### config.mk
export PLATFORM = ihp-sg13g2
export DESIGN_NAME = tail_light_sequencer_flat
export DESIGN_NICKNAME = d
export VERILOG_FILES = /design/src/rtl/tail_light_sequencer_if.sv /design/src/rtl/tail_light_sequencer.sv /design/src/flat_wrapper.sv
export SDC_FILE = /design/constraint.sdc
export NUM_CORES = 1
export LEC_CHECK = 0
export ABC_AREA = 1
export ABC_CLOCK_PERIOD_IN_PS = 1900
export BUFFER_PORTS_ARGS = -buffer_cell sg13g2_buf_2
export CAP_MARGIN = 30
export CORE_AREA = 24 24 87 90
export DETAILED_ROUTE_END_ITERATION = 10
export DIE_AREA = 0 0 111 114
export PLACE_DENSITY = 0.68
export SYNTH_ARGS = -nofsm -noshare
export SYNTH_HDL_FRONTEND = slang
export SYNTH_SLANG_ARGS = --single-unit
### constraint.sdc
create_clock -name CLK -period 1.9 [get_ports CLK]
set_clock_uncertainty 0.15 [all_clocks]
set_input_delay 0.095 -clock CLK [delete_from_list [all_inputs] [get_ports CLK]]
set_output_delay 0.095 -clock CLK [all_outputs]
set_load 0.05 [all_outputs]
### src/rtl/tail_light_sequencer_if.sv
// Lamp request and status bundle for the tail light sequencer.
// The requester side drives levels; the sequencer side reports mode and lamps.
interface tail_light_sequencer_if;
    logic       REQ_HAZARD;
    logic       REQ_LEFT;
    logic       REQ_RIGHT;
    logic [2:0] CurrentState;
    logic [2:0] LEDS_L;
    logic [2:0] LEDS_R;
    logic       BUSY;

    modport master (
        output REQ_HAZARD,
        output REQ_LEFT,
        output REQ_RIGHT,
        input  CurrentState,
        input  LEDS_L,
        input  LEDS_R,
        input  BUSY
    );

    modport slave (
        input  REQ_HAZARD,
        input  REQ_LEFT,
        input  REQ_RIGHT,
        output CurrentState,
        output LEDS_L,
        output LEDS_R,
        output BUSY
    );
endinterface

### src/rtl/tail_light_sequencer.sv
// Tail light sequencer: synchronized requests drive a {mode, step} FSM
// advanced by a prescaler tick; all outputs come straight from flops.
module tail_light_sequencer #(
    parameter int unsigned TICK_DIV = 25
) (
    input logic                    CLK,
    input logic                    RESET_N,
    tail_light_sequencer_if.slave  bus
);

    localparam int unsigned CW = (TICK_DIV > 2) ? $clog2(TICK_DIV) : 1;
    localparam logic [CW-1:0] CNT_MAX = CW'(TICK_DIV - 1);

    localparam logic [1:0] M_IDLE  = 2'd0;
    localparam logic [1:0] M_HAZ   = 2'd1;
    localparam logic [1:0] M_LEFT  = 2'd2;
    localparam logic [1:0] M_RIGHT = 2'd3;

    logic [2:0]    sync1_q, sync1_d;
    logic [2:0]    sync2_q, sync2_d;
    logic [CW-1:0] cnt_q, cnt_d;
    logic [1:0]    mode_q, mode_d;
    logic [1:0]    step_q, step_d;
    logic [2:0]    state_q, state_d;
    logic [2:0]    leds_l_q, leds_l_d;
    logic [2:0]    leds_r_q, leds_r_d;
    logic          busy_q, busy_d;

    logic          tick;
    logic          hz_s, l_s, r_s;
    logic [1:0]    eff;
    logic [2:0]    pat;

    assign hz_s = sync2_q[2];
    assign l_s  = sync2_q[1];
    assign r_s  = sync2_q[0];
    assign tick = (cnt_q == CNT_MAX);

    always_comb begin
        sync1_d = {bus.REQ_HAZARD, bus.REQ_LEFT, bus.REQ_RIGHT};
        sync2_d = sync1_q;
        cnt_d   = tick ? '0 : cnt_q + 1'b1;
    end

    // M_IDLE doubles as the "no request" code
    always_comb begin
        if (hz_s || (l_s && r_s)) begin
            eff = M_HAZ;
        end else if (l_s) begin
            eff = M_LEFT;
        end else if (r_s) begin
            eff = M_RIGHT;
        end else begin
            eff = M_IDLE;
        end
    end

    always_comb begin
        mode_d = mode_q;
        step_d = step_q;
        if (tick) begin
            if (eff == M_HAZ && mode_q != M_HAZ) begin
                mode_d = M_HAZ;
                step_d = 2'd1;
            end else if (mode_q == M_IDLE || step_q == 2'd0) begin
                mode_d = eff;
                step_d = (eff == M_IDLE) ? 2'd0 : 2'd1;
            end else if (mode_q == M_HAZ) begin
                step_d = 2'd0;
            end else begin
                step_d = step_q + 2'd1;
            end
        end
    end

    // Decode from next state so every output is a plain flop
    always_comb begin
        pat      = 3'b000;
        leds_l_d = 3'b000;
        leds_r_d = 3'b000;
        unique case (step_d)
            2'd0: pat = 3'b000;
            2'd1: pat = 3'b001;
            2'd2: pat = 3'b011;
            2'd3: pat = 3'b111;
        endcase
        unique case (mode_d)
            M_IDLE:  ;
            M_HAZ: begin
                leds_l_d = {3{step_d == 2'd1}};
                leds_r_d = {3{step_d == 2'd1}};
            end
            M_LEFT:  leds_l_d = pat;
            M_RIGHT: leds_r_d = pat;
        endcase
        state_d = {1'b0, mode_d};
        busy_d  = (mode_d != M_IDLE);
    end

    always_ff @(posedge CLK or negedge RESET_N) begin
        if (!RESET_N) begin
            sync1_q  <= '0;
            sync2_q  <= '0;
            cnt_q    <= '0;
            mode_q   <= M_IDLE;
            step_q   <= 2'd0;
            state_q  <= '0;
            leds_l_q <= '0;
            leds_r_q <= '0;
            busy_q   <= 1'b0;
        end else begin
            sync1_q  <= sync1_d;
            sync2_q  <= sync2_d;
            cnt_q    <= cnt_d;
            mode_q   <= mode_d;
            step_q   <= step_d;
            state_q  <= state_d;
            leds_l_q <= leds_l_d;
            leds_r_q <= leds_r_d;
            busy_q   <= busy_d;
        end
    end

    assign bus.CurrentState = state_q;
    assign bus.LEDS_L       = leds_l_q;
    assign bus.LEDS_R       = leds_r_q;
    assign bus.BUSY         = busy_q;

endmodule

### src/flat_wrapper.sv
// flat-port wrapper written by rule: the top's interface ports become plain ports
module tail_light_sequencer_flat 
#(
    parameter int unsigned TICK_DIV = 25
)
  (CLK, RESET_N, bus_REQ_HAZARD, bus_REQ_LEFT, bus_REQ_RIGHT, bus_CurrentState, bus_LEDS_L, bus_LEDS_R, bus_BUSY);
  tail_light_sequencer_if bus_i ();
  input logic CLK;
  input logic RESET_N;
  input wire logic [$bits(bus_i.REQ_HAZARD)-1:0] bus_REQ_HAZARD;
  input wire logic [$bits(bus_i.REQ_LEFT)-1:0] bus_REQ_LEFT;
  input wire logic [$bits(bus_i.REQ_RIGHT)-1:0] bus_REQ_RIGHT;
  output wire logic [$bits(bus_i.CurrentState)-1:0] bus_CurrentState;
  output wire logic [$bits(bus_i.LEDS_L)-1:0] bus_LEDS_L;
  output wire logic [$bits(bus_i.LEDS_R)-1:0] bus_LEDS_R;
  output wire logic [$bits(bus_i.BUSY)-1:0] bus_BUSY;
  assign bus_i.REQ_HAZARD = bus_REQ_HAZARD;
  assign bus_i.REQ_LEFT = bus_REQ_LEFT;
  assign bus_i.REQ_RIGHT = bus_REQ_RIGHT;
  assign bus_CurrentState = bus_i.CurrentState;
  assign bus_LEDS_L = bus_i.LEDS_L;
  assign bus_LEDS_R = bus_i.LEDS_R;
  assign bus_BUSY = bus_i.BUSY;
  tail_light_sequencer #(.TICK_DIV(TICK_DIV)) u_core (.CLK(CLK), .RESET_N(RESET_N), .bus(bus_i));
endmodule
# Word-level counts from Yosys, hierarchy flattened
# Cells that the tools add are included.
word_totals:
  inputBits: 5
  output_inout_bits: 10
  ram_bits: 0
  memories: 0
  register_bits: 22
  rom_bits: 0
  latchBits: 0
classes:
  n_bitwise: 0
  n_lt_le_gt_ge: 0
  n_addsub: 2
  mul: 0
  n_shift: 0
  eq_ne: 10
  n_mux: 15
  div_mod_pow: 0
  n_reduce_logical: 9
ops:
  columns: ["op", "count"]
  rows:
  - ["$mux W2", 10]
  - ["$pmux W3 S2", 2]
  - ["$pmux W3 S4", 1]
  - ["$eq A2 B1 Y1 const B", 4]
  - ["$eq A2 B2 Y1 const B", 4]
  - ["$logic_not A2 Y1", 4]
  - ["$add A5 B1 Y5 const B", 1]
  - ["$eq A5 B5 Y1 const B", 1]
  - ["$mux W5", 1]
  - ["$add A2 B1 Y2 const B", 1]
  - ["$logic_and A1 B1 Y1", 2]
  - ["$logic_or A1 B1 Y1", 2]
  - ["$ne A2 B1 Y1 const B", 1]
  - ["$reduce_bool A2 Y1", 1]
  - ["$mux W1", 1]

# Depth between registers and ports, before layout
# Gate-level depths: netlist (run 1).
logic_depth:
  word_depth: 11
  ltp_mapped: 11

# Least setup slack after synthesis (run 1)
# No wires, ideal clock.
synth_timing:
  kind: "register to register"
  start: "reg u_core.bus.CurrentState[1] (netlist name)"
  end: "reg u_core.leds_l_q[0] (netlist: u_core.bus.LEDS_L[0])"
  arrival_time_ps: 969
  stages_incl_launch_ff: 10
  setup_slack_ps: 662
  t_required_ps: 1631
  path_buffers: 0
  cell_sequence: "dfrbpq_1 inv_1 nor2_1 nand2_1 nor2b_1 nand2_1 nand2_1 nor2_1 nand2_2 nand2_1"
synth_rtl:
  columns: ["item", "line_no", "source"]
  rows:
  - ["end signal: assignment", "tail_light_sequencer.sv:118", "leds_l_q <= leds_l_d;"]
  - ["end: declaration", "tail_light_sequencer.sv:25", "logic [2:0] leds_l_q, leds_l_d;"]

==> reports/summary.txt, run 1 <==
==================================================================================================
Ant. Diodes .........................................................................            0
Count of mapped cells out of synthesis ..............................................          114
Final design instance area without fill .............................................  0.00206 mm²
DRC viols ...........................................................................            0
Post-synthesis area per instance ....................................................     15.9 µm²
Number of cells after detailed placement ............................................          129
Sequential cell area fraction in the yosys report ...................................        59.6%
Req. time, crit path ................................................................      1830 ps
Top achievable clock speed ..........................................................      770 MHz
Post-DR wirelength/cell .............................................................      19.3 µm
Count of endpoints failing setup in the final report ................................            0
Area share of the largest cell type after synthesis .................................        59.6%
GRT Util Overall ....................................................................        3.36%
Most area-hungry cell type in the Yosys netlist .....................................     dfrbpq_1
Post-synth design cell area .........................................................  0.00181 mm²
Clock transition time at the flip-flop clock pins of the worst setup and hold paths .        60 ps
Commonest cells after routing, fill and taps aside .................................. 31 x nand2_1, 22 x dfrbpq_1, 18 x nor2_1, 18 x buf_2, 15 x inv_1
TritonCTS clock tree ................................................................        built
Post_cts resized ....................................................................            0
Cells taking the most area after synthesis .......................................... dfrbpq_1 60%, nand2_1 12%, nor2_1 7.2%, inv_1 3.9%, nor2_2 2.4%
Total congestion overflow ...........................................................            0
Final HPWL DP .......................................................................      2150 µm
Setup repair after global routing missed its margin .................................        false
Maximum count of clock buffers along a single path ..................................            2
Final hold violation count ..........................................................            0
Data arrival at the endpoint of the critical path ...................................      1230 ps
Hold Path Depth .....................................................................            0
Synthesized netlist net count .......................................................          119
Part of the cycle the worst path needs ..............................................        68.3%
Metal2 Routed Length ................................................................      1600 µm
TritonCTS Buffers ...................................................................            5
Crit path launch type ...............................................................    flip-flop
Capture point of the worst reg-to-reg path .......................................... u_core.bus.LEDS_L[2]
Worst IR drop on VDD ................................................................    0.00166 V
Number of register bits inferred by synthesis .......................................           22
Site Rows ...........................................................................           16
Vertical extent of the die ..........................................................       114 µm
Top fanout value on the critical path ...............................................            4
Setup TNS Final .....................................................................         0 ps
First-pass GRT wire length ..........................................................      4390 µm
Area overhead of the layout relative to synthesis ...................................        14.1%
Unique masters post-synth ...........................................................           19
Most frequent standard cell in the layout excluding fill and tap cells ..............      nand2_1
End point of the most critical hold path ............................................ u_core.sync2_q[1]
Classification of the worst-slack hold path .........................................   reg -> reg
Total Metal4 wirelength after detailed routing ......................................        71 µm
GPL Wtd Cong ........................................................................        0.472
Outcome ............................................................................. finished clean
Post-layout instance count excluding filler cells ...................................          140
Critical path capture point type ....................................................    flip-flop
Initial DRC Count ...................................................................           79
Worst skew pair latency .............................................................       190 ps
Sink Count ..........................................................................           22
Antenna-violating nets left .........................................................            0
Die X-Extent ........................................................................       111 µm
CTS Root Cell .......................................................................        buf_2
Number of detailed-routing iterations run before antenna repair .....................            4
Min-Delay Startpoint ................................................................ u_core.sync1_q[1]
Number of max-fanout violations in the final report .................................            0
Share of cells above drive strength 1 ...............................................        20.7%
Leakage .............................................................................       121 nW
Routed vias .........................................................................          736
Via count of the first global-routing pass ..........................................          706
Power Total .........................................................................     0.862 mW
Count of inserted tapcells ..........................................................            0
Post-Route WL .......................................................................      2700 µm
Worst Setup Path Type ...............................................................   reg -> reg
Cell depth of the worst flop-to-flop path ...........................................           10
Slew headroom .......................................................................        91.5%
Final Slew Violations ...............................................................            0
Minimum clock period ................................................................      1300 ps
Number of port buffers ..............................................................           13
Register-to-register path setup slack ...............................................       600 ps
Initial Utilization .................................................................        47.5%
Top-level I/O count .................................................................           15
Overall die area ....................................................................   0.0127 mm²
Yosys warning count .................................................................            1
Maximum number of pins on one net before global-route repair ........................            9
Number of antenna violations at the first check in global routing ...................            0
Max-cap viol count ..................................................................            0
Tightest Pin Transition .............................................................       214 ps
Power per cell area .................................................................   418 mW/mm²
Maximum level of the CTS H-tree .....................................................            2
Via density .........................................................................         5.26
Post-Place Cell Area ................................................................  0.00194 mm²
Count of nets after finishing .......................................................          145
Reg-to-reg critical path startpoint ................................................. u_core.bus.CurrentState[0]
Metal3 Routed Length ................................................................      1030 µm
Core region area ....................................................................  0.00380 mm²
==================================================================================================
-- worst max-delay path: stages (launching register included) --
cell	delay, ps
dfrbpq_1	220
inv_1	100
nor2_1	100
inv_1	50
nand2_1	50
nand2_1	80
nor3_1	130
nor2b_1	80
nor2_1	120
nand2_1	80
nand2_1	30
-- metrics by stage --
stage / setup WS [ps] / util (%) / hold slack (ps)
after global placement: 621 / 51.0 / 34.2
after global routing: 455 / 54.2 / 51.5
final: 601 / 54.2 / 53.0
after CTS: 597 / 54.2 / 51.5
after detailed placement: 639 / 51.0 / 34.2
after floorplan: 662 / - / -22.8
-- cell families after synthesis --
family / synth area share (%)
xor+xnor: 0.803
buf+inv: 5.32
flops: 59.6
simple gates: 28.4
other cells: 0.402
compound gates: 5.42
-- synthesized netlist by cell type --
| cell type | number |
|---|---|
| dfrbpq_1 | 22 |
| nand3_1 | 2 |
| buf_1 | 1 |
| a21oi_2 | 2 |
| tielo | 1 |
| xnor2_1 | 1 |
| nor3_1 | 1 |
| a21oi_1 | 3 |
| o21ai_1 | 3 |
| inv_4 | 1 |
| nand2_2 | 3 |
| nand2_1 | 31 |
| inv_1 | 13 |
| inv_2 | 1 |
| nor2_1 | 18 |
| nor2_2 | 4 |
| nor2b_1 | 4 |
| nand2b_1 | 2 |
| a221oi_1 | 1 |
-- repair_timing --
item,CTS,global route
setup buffers,0,0
endpoints found under the setup margin,0,0
hold buffers,4,0
hold endpoints to repair,5,0
-- registers in the layout, summed over array words and instances, names as in the netlist --
register	cells
u_core.sync1_q	3
u_core.sync2_q	3
u_core.bus.LEDS_R	3
u_core.bus.BUSY	1
u_core.cnt_q	5
u_core.bus.LEDS_L	3
u_core.bus.CurrentState	2
u_core.step_q	2
-- cell type report --
class	count	area [µm²]
Fill cell	208	1740
Sequential cell	22	1080
Clock buffer	5	45.4
Clock inverter	2	10.9
Timing Repair Buffer	20	205
Tie cell	1	7.26
Multi-Input combinational cell	75	626
Inverter	15	88.9
-- metal layers --
layer	global-route usage (%)	vias to the layer above	share of wire [%]
Metal2	9.22	307	59
Metal4	0	0	2.6
Metal1	-	414	-
Metal3	4.83	15	38
Metal5	0	-	0
-- worst max-delay path by stage --
| stage | startpoint | endpoint | slack [ps] |
|---|---|---|---|
| global placement | u_core.cnt_q[3] | u_core.bus.LEDS_R[2] | 620 |
| global route | u_core.cnt_q[3] | u_core.bus.LEDS_R[2] | 450 |
| finish | u_core.bus.CurrentState[0] | u_core.bus.LEDS_L[2] | 600 |
| detailed placement | u_core.cnt_q[3] | u_core.bus.LEDS_R[0] | 640 |
| CTS | u_core.cnt_q[3] | u_core.bus.LEDS_R[0] | 600 |
| floorplan | u_core.bus.CurrentState[1] | u_core.bus.LEDS_L[0] | 660 |
-- where the power goes --
group | internal [mW] | total (mW) | switching (mW)
clock | 0.0556 | 0.148 | 0.0922
combinational | 0.0270 | 0.0857 | 0.0587
sequential | 0.624 | 0.628 | 0.00435
No activity file was read; power rests on OpenSTA's default activity.
==> inputs of run 2 (changes only) <==
ABC_AREA = 0   (was 1)
ABC_CLOCK_PERIOD_IN_PS = 1400   (was 1900)
PLACE_DENSITY = unset   (was 0.68)
clock period = 1.4 ns   (was 1.9 ns; I/O delays follow)
==> reports/summary.txt, run 2 <==
==================================================================================================
Number of cells after detailed placement ............................................          107
Minimum clock period ................................................................      1330 ps
Die X-Extent ........................................................................       111 µm
Post-synth design cell area .........................................................  0.00167 mm²
Sink Count ..........................................................................           22
GPL Wtd Cong ........................................................................        0.473
Antenna-violating nets left .........................................................            0
Vertical extent of the die ..........................................................       114 µm
Number of antenna violations at the first check in global routing ...................            0
Synthesized netlist net count .......................................................           91
Commonest cells in the netlist ...................................................... 22 x dfrbpq_1, 10 x nand2_1, 8 x o21ai_1
Worst Setup Path Type ...............................................................   reg -> reg
Worst skew pair latency .............................................................       200 ps
Most frequent cell after synthesis ..................................................     dfrbpq_1
Outcome ............................................................................. finished clean
Count of endpoints failing setup in the final report ................................            0
TritonCTS Buffers ...................................................................            5
Commonest cells after routing, fill and taps aside .................................. 20 x buf_2, 19 x dfrbpq_1, 10 x nand2_1
Post-synthesis area per instance ....................................................     19.4 µm²
Number of flip-flops in the largest register ........................................            5
Area share of the largest cell type after synthesis .................................        64.7%
Post-DR wirelength/cell .............................................................      21.2 µm
Data arrival at the endpoint of the critical path ...................................      1240 ps
Critical-path cell with the highest stage delay .....................................     dfrbpq_1
GRT Util Overall ....................................................................        3.23%
Crit path launch type ...............................................................    flip-flop
Classification of the worst-slack hold path .........................................   reg -> reg
Slowest cell delay on critical path .................................................       190 ps
Final hold violation count ..........................................................            0
Post-layout instance count excluding filler cells ...................................          120
Area overhead of the layout relative to synthesis ...................................        19.9%
Total congestion overflow ...........................................................            0
Final HPWL DP .......................................................................      1860 µm
Final core area utilization .........................................................        52.5%
Number of buffer and inverter instances along the worst setup path ..................            2
Maximum level of the CTS H-tree .....................................................            2
Worst IR drop on VDD ................................................................    0.00558 V
Initial DRC Count ...................................................................           72
Power per cell area .................................................................   594 mW/mm²
Count of nets after finishing .......................................................          125
Slew headroom .......................................................................        91.2%
Setup repair after global routing missed its margin .................................         true
Most flops, register ................................................................ u_core.cnt_q
Maximum count of clock buffers along a single path ..................................            2
Top delay family on crit path ....................................................... simple AND/OR/NAND/NOR gates
Via count of the first global-routing pass ..........................................          718
Tightest Pin Transition .............................................................       220 ps
Top fanout value on the critical path ...............................................            4
First-pass GRT wire length ..........................................................      4290 µm
Top achievable clock speed ..........................................................      754 MHz
Via density .........................................................................         5.68
Most area-hungry cell type in the Yosys netlist .....................................     dfrbpq_1
Req. time, crit path ................................................................      1310 ps
Hold_ws .............................................................................      37.4 ps
Maximum number of pins on one net before global-route repair ........................            9
Number of max-fanout violations in the final report .................................            0
Initial Utilization .................................................................        43.8%
DRC viols ...........................................................................            0
Cells taking the most area after synthesis .......................................... dfrbpq_1 65%, nand2_1 4.4%, o21ai_1 4.4%, a21oi_1 3.3%, nor2_1 2.6%
CTS Root Cell .......................................................................        buf_2
Yosys warning count .................................................................            1
Most frequent standard cell in the layout excluding fill and tap cells ..............        buf_2
Final Slew Violations ...............................................................            0
Number of register bits inferred by synthesis .......................................           22
Share of cells above drive strength 1 ...............................................        25.8%
Unique masters post-synth ...........................................................           27
Count of mapped cells out of synthesis ..............................................           86
Clock transition time at the flip-flop clock pins of the worst setup and hold paths .        70 ps
Site Rows ...........................................................................           16
Number of port buffers ..............................................................           13
Number of detailed-routing iterations run before antenna repair .....................            4
Max-cap viol count ..................................................................            0
Core region area ....................................................................  0.00380 mm²
Overall die area ....................................................................   0.0127 mm²
Count of inserted tapcells ..........................................................            0
Ant. Diodes .........................................................................            0
TritonCTS clock tree ................................................................        built
Routed vias .........................................................................          682
Post-Route WL .......................................................................      2540 µm
Top-level I/O count .................................................................           15
Critical path capture point type ....................................................    flip-flop
Post-synth top flop .................................................................     dfrbpq_1
Leakage .............................................................................       124 nW
Sequential cell area fraction in the yosys report ...................................        64.7%
CP Cell Sequence .................................................................... nor2_2, nand4_1, buf_1, a21o_1, a21oi_2, nand4_1, buf_1, o21ai_1
Part of the cycle the worst path needs ..............................................        94.8%
==================================================================================================
-- run 2: cell count changes after synthesis, moves of 2 or more --
| cell | previous run | this run |
|---|---|---|
| nor2_2 | 4 | 1 |
| nor2b_1 | 4 | 1 |
| nor2_1 | 18 | 6 |
| nor4_1 | 0 | 2 |
| a21oi_1 | 3 | 6 |
| a22oi_1 | 0 | 2 |
| o21ai_1 | 3 | 8 |
| inv_1 | 13 | 4 |
| nand2_2 | 3 | 1 |
| nand4_1 | 0 | 2 |
| nand2_1 | 31 | 10 |
-- run 2: area by class of cell --
type	instances	area, µm²
timing repair buffer	28	267
sequential	22	1080
clock buffer	5	45.4
multi-input combinational	55	537
clock inverter	2	10.9
fill	217	1810
inverter	7	47.2
tie	1	7.26
-- run 2: repair_timing --
action / CTS / global route
gates cloned: 0 / 0
endpoints found under the hold margin: 9 / 0
gates resized for setup: 2 / 3
endpoints found under the setup margin: 3 / 7
setup buffers: 0 / 2
hold buffers: 4 / 0
pin swaps: 0 / 5
-- run 2: where the power goes --
group	internal (mW)	total [mW]	switching, mW
logic	0.0388	0.118	0.0796
registers	0.856	0.865	0.00890
clock network	0.0756	0.203	0.127
-- run 2: path summary, 6_finish.rpt --
check                                  endpoint  cells past startpoint               from  slack, ps
max                        u_core.bus.LEDS_R[1]                      8    u_core.cnt_q[0]         70
min                           u_core.sync2_q[2]                      0  u_core.sync1_q[2]         40
max reg2reg                u_core.bus.LEDS_R[1]                      8    u_core.cnt_q[0]         70
min reg2reg                   u_core.sync2_q[2]                      0  u_core.sync1_q[2]         40
max in group asynchronous  u_core.bus.LEDS_R[0]                      3            RESET_N        480
min in group asynchronous  u_core.bus.LEDS_L[0]                      2            RESET_N        320
-- run 2: cells by family (layout without fill, tap and decap cells) --
logic type,count (synthesis),count (layout),synth area share (%)
and+or+nand+nor,32,32,16.7
xor gates and xnor gates,3,3,2.61
buffers and inverters,8,42,3.27
DFF,22,22,64.7
AOI/OAI and AO/OA,20,20,12.3
other,1,1,0.436
-- run 2: through the flow --
stage	total power, mW	setup TNS [ps]	worst slack, ps	cell area [µm²]
after global placement	0.987	0	44.1	1840
after floorplan	0.946	0	62.7	1670
after detailed placement	0.987	0	34.8	1840
after global routing	1.24	-75.8	-33.6	2000
after CTS	1.19	0	18.5	1980
final	1.19	0	73.1	2000
-- run 2: per-layer routing --
layer	vias to the layer above	wire length (µm)	global-route usage, %
Metal4	0	34	0
Metal5	-	0	0
Metal3	8	1150	5.48
Metal2	296	1360	7.71
Metal1	378	-	-
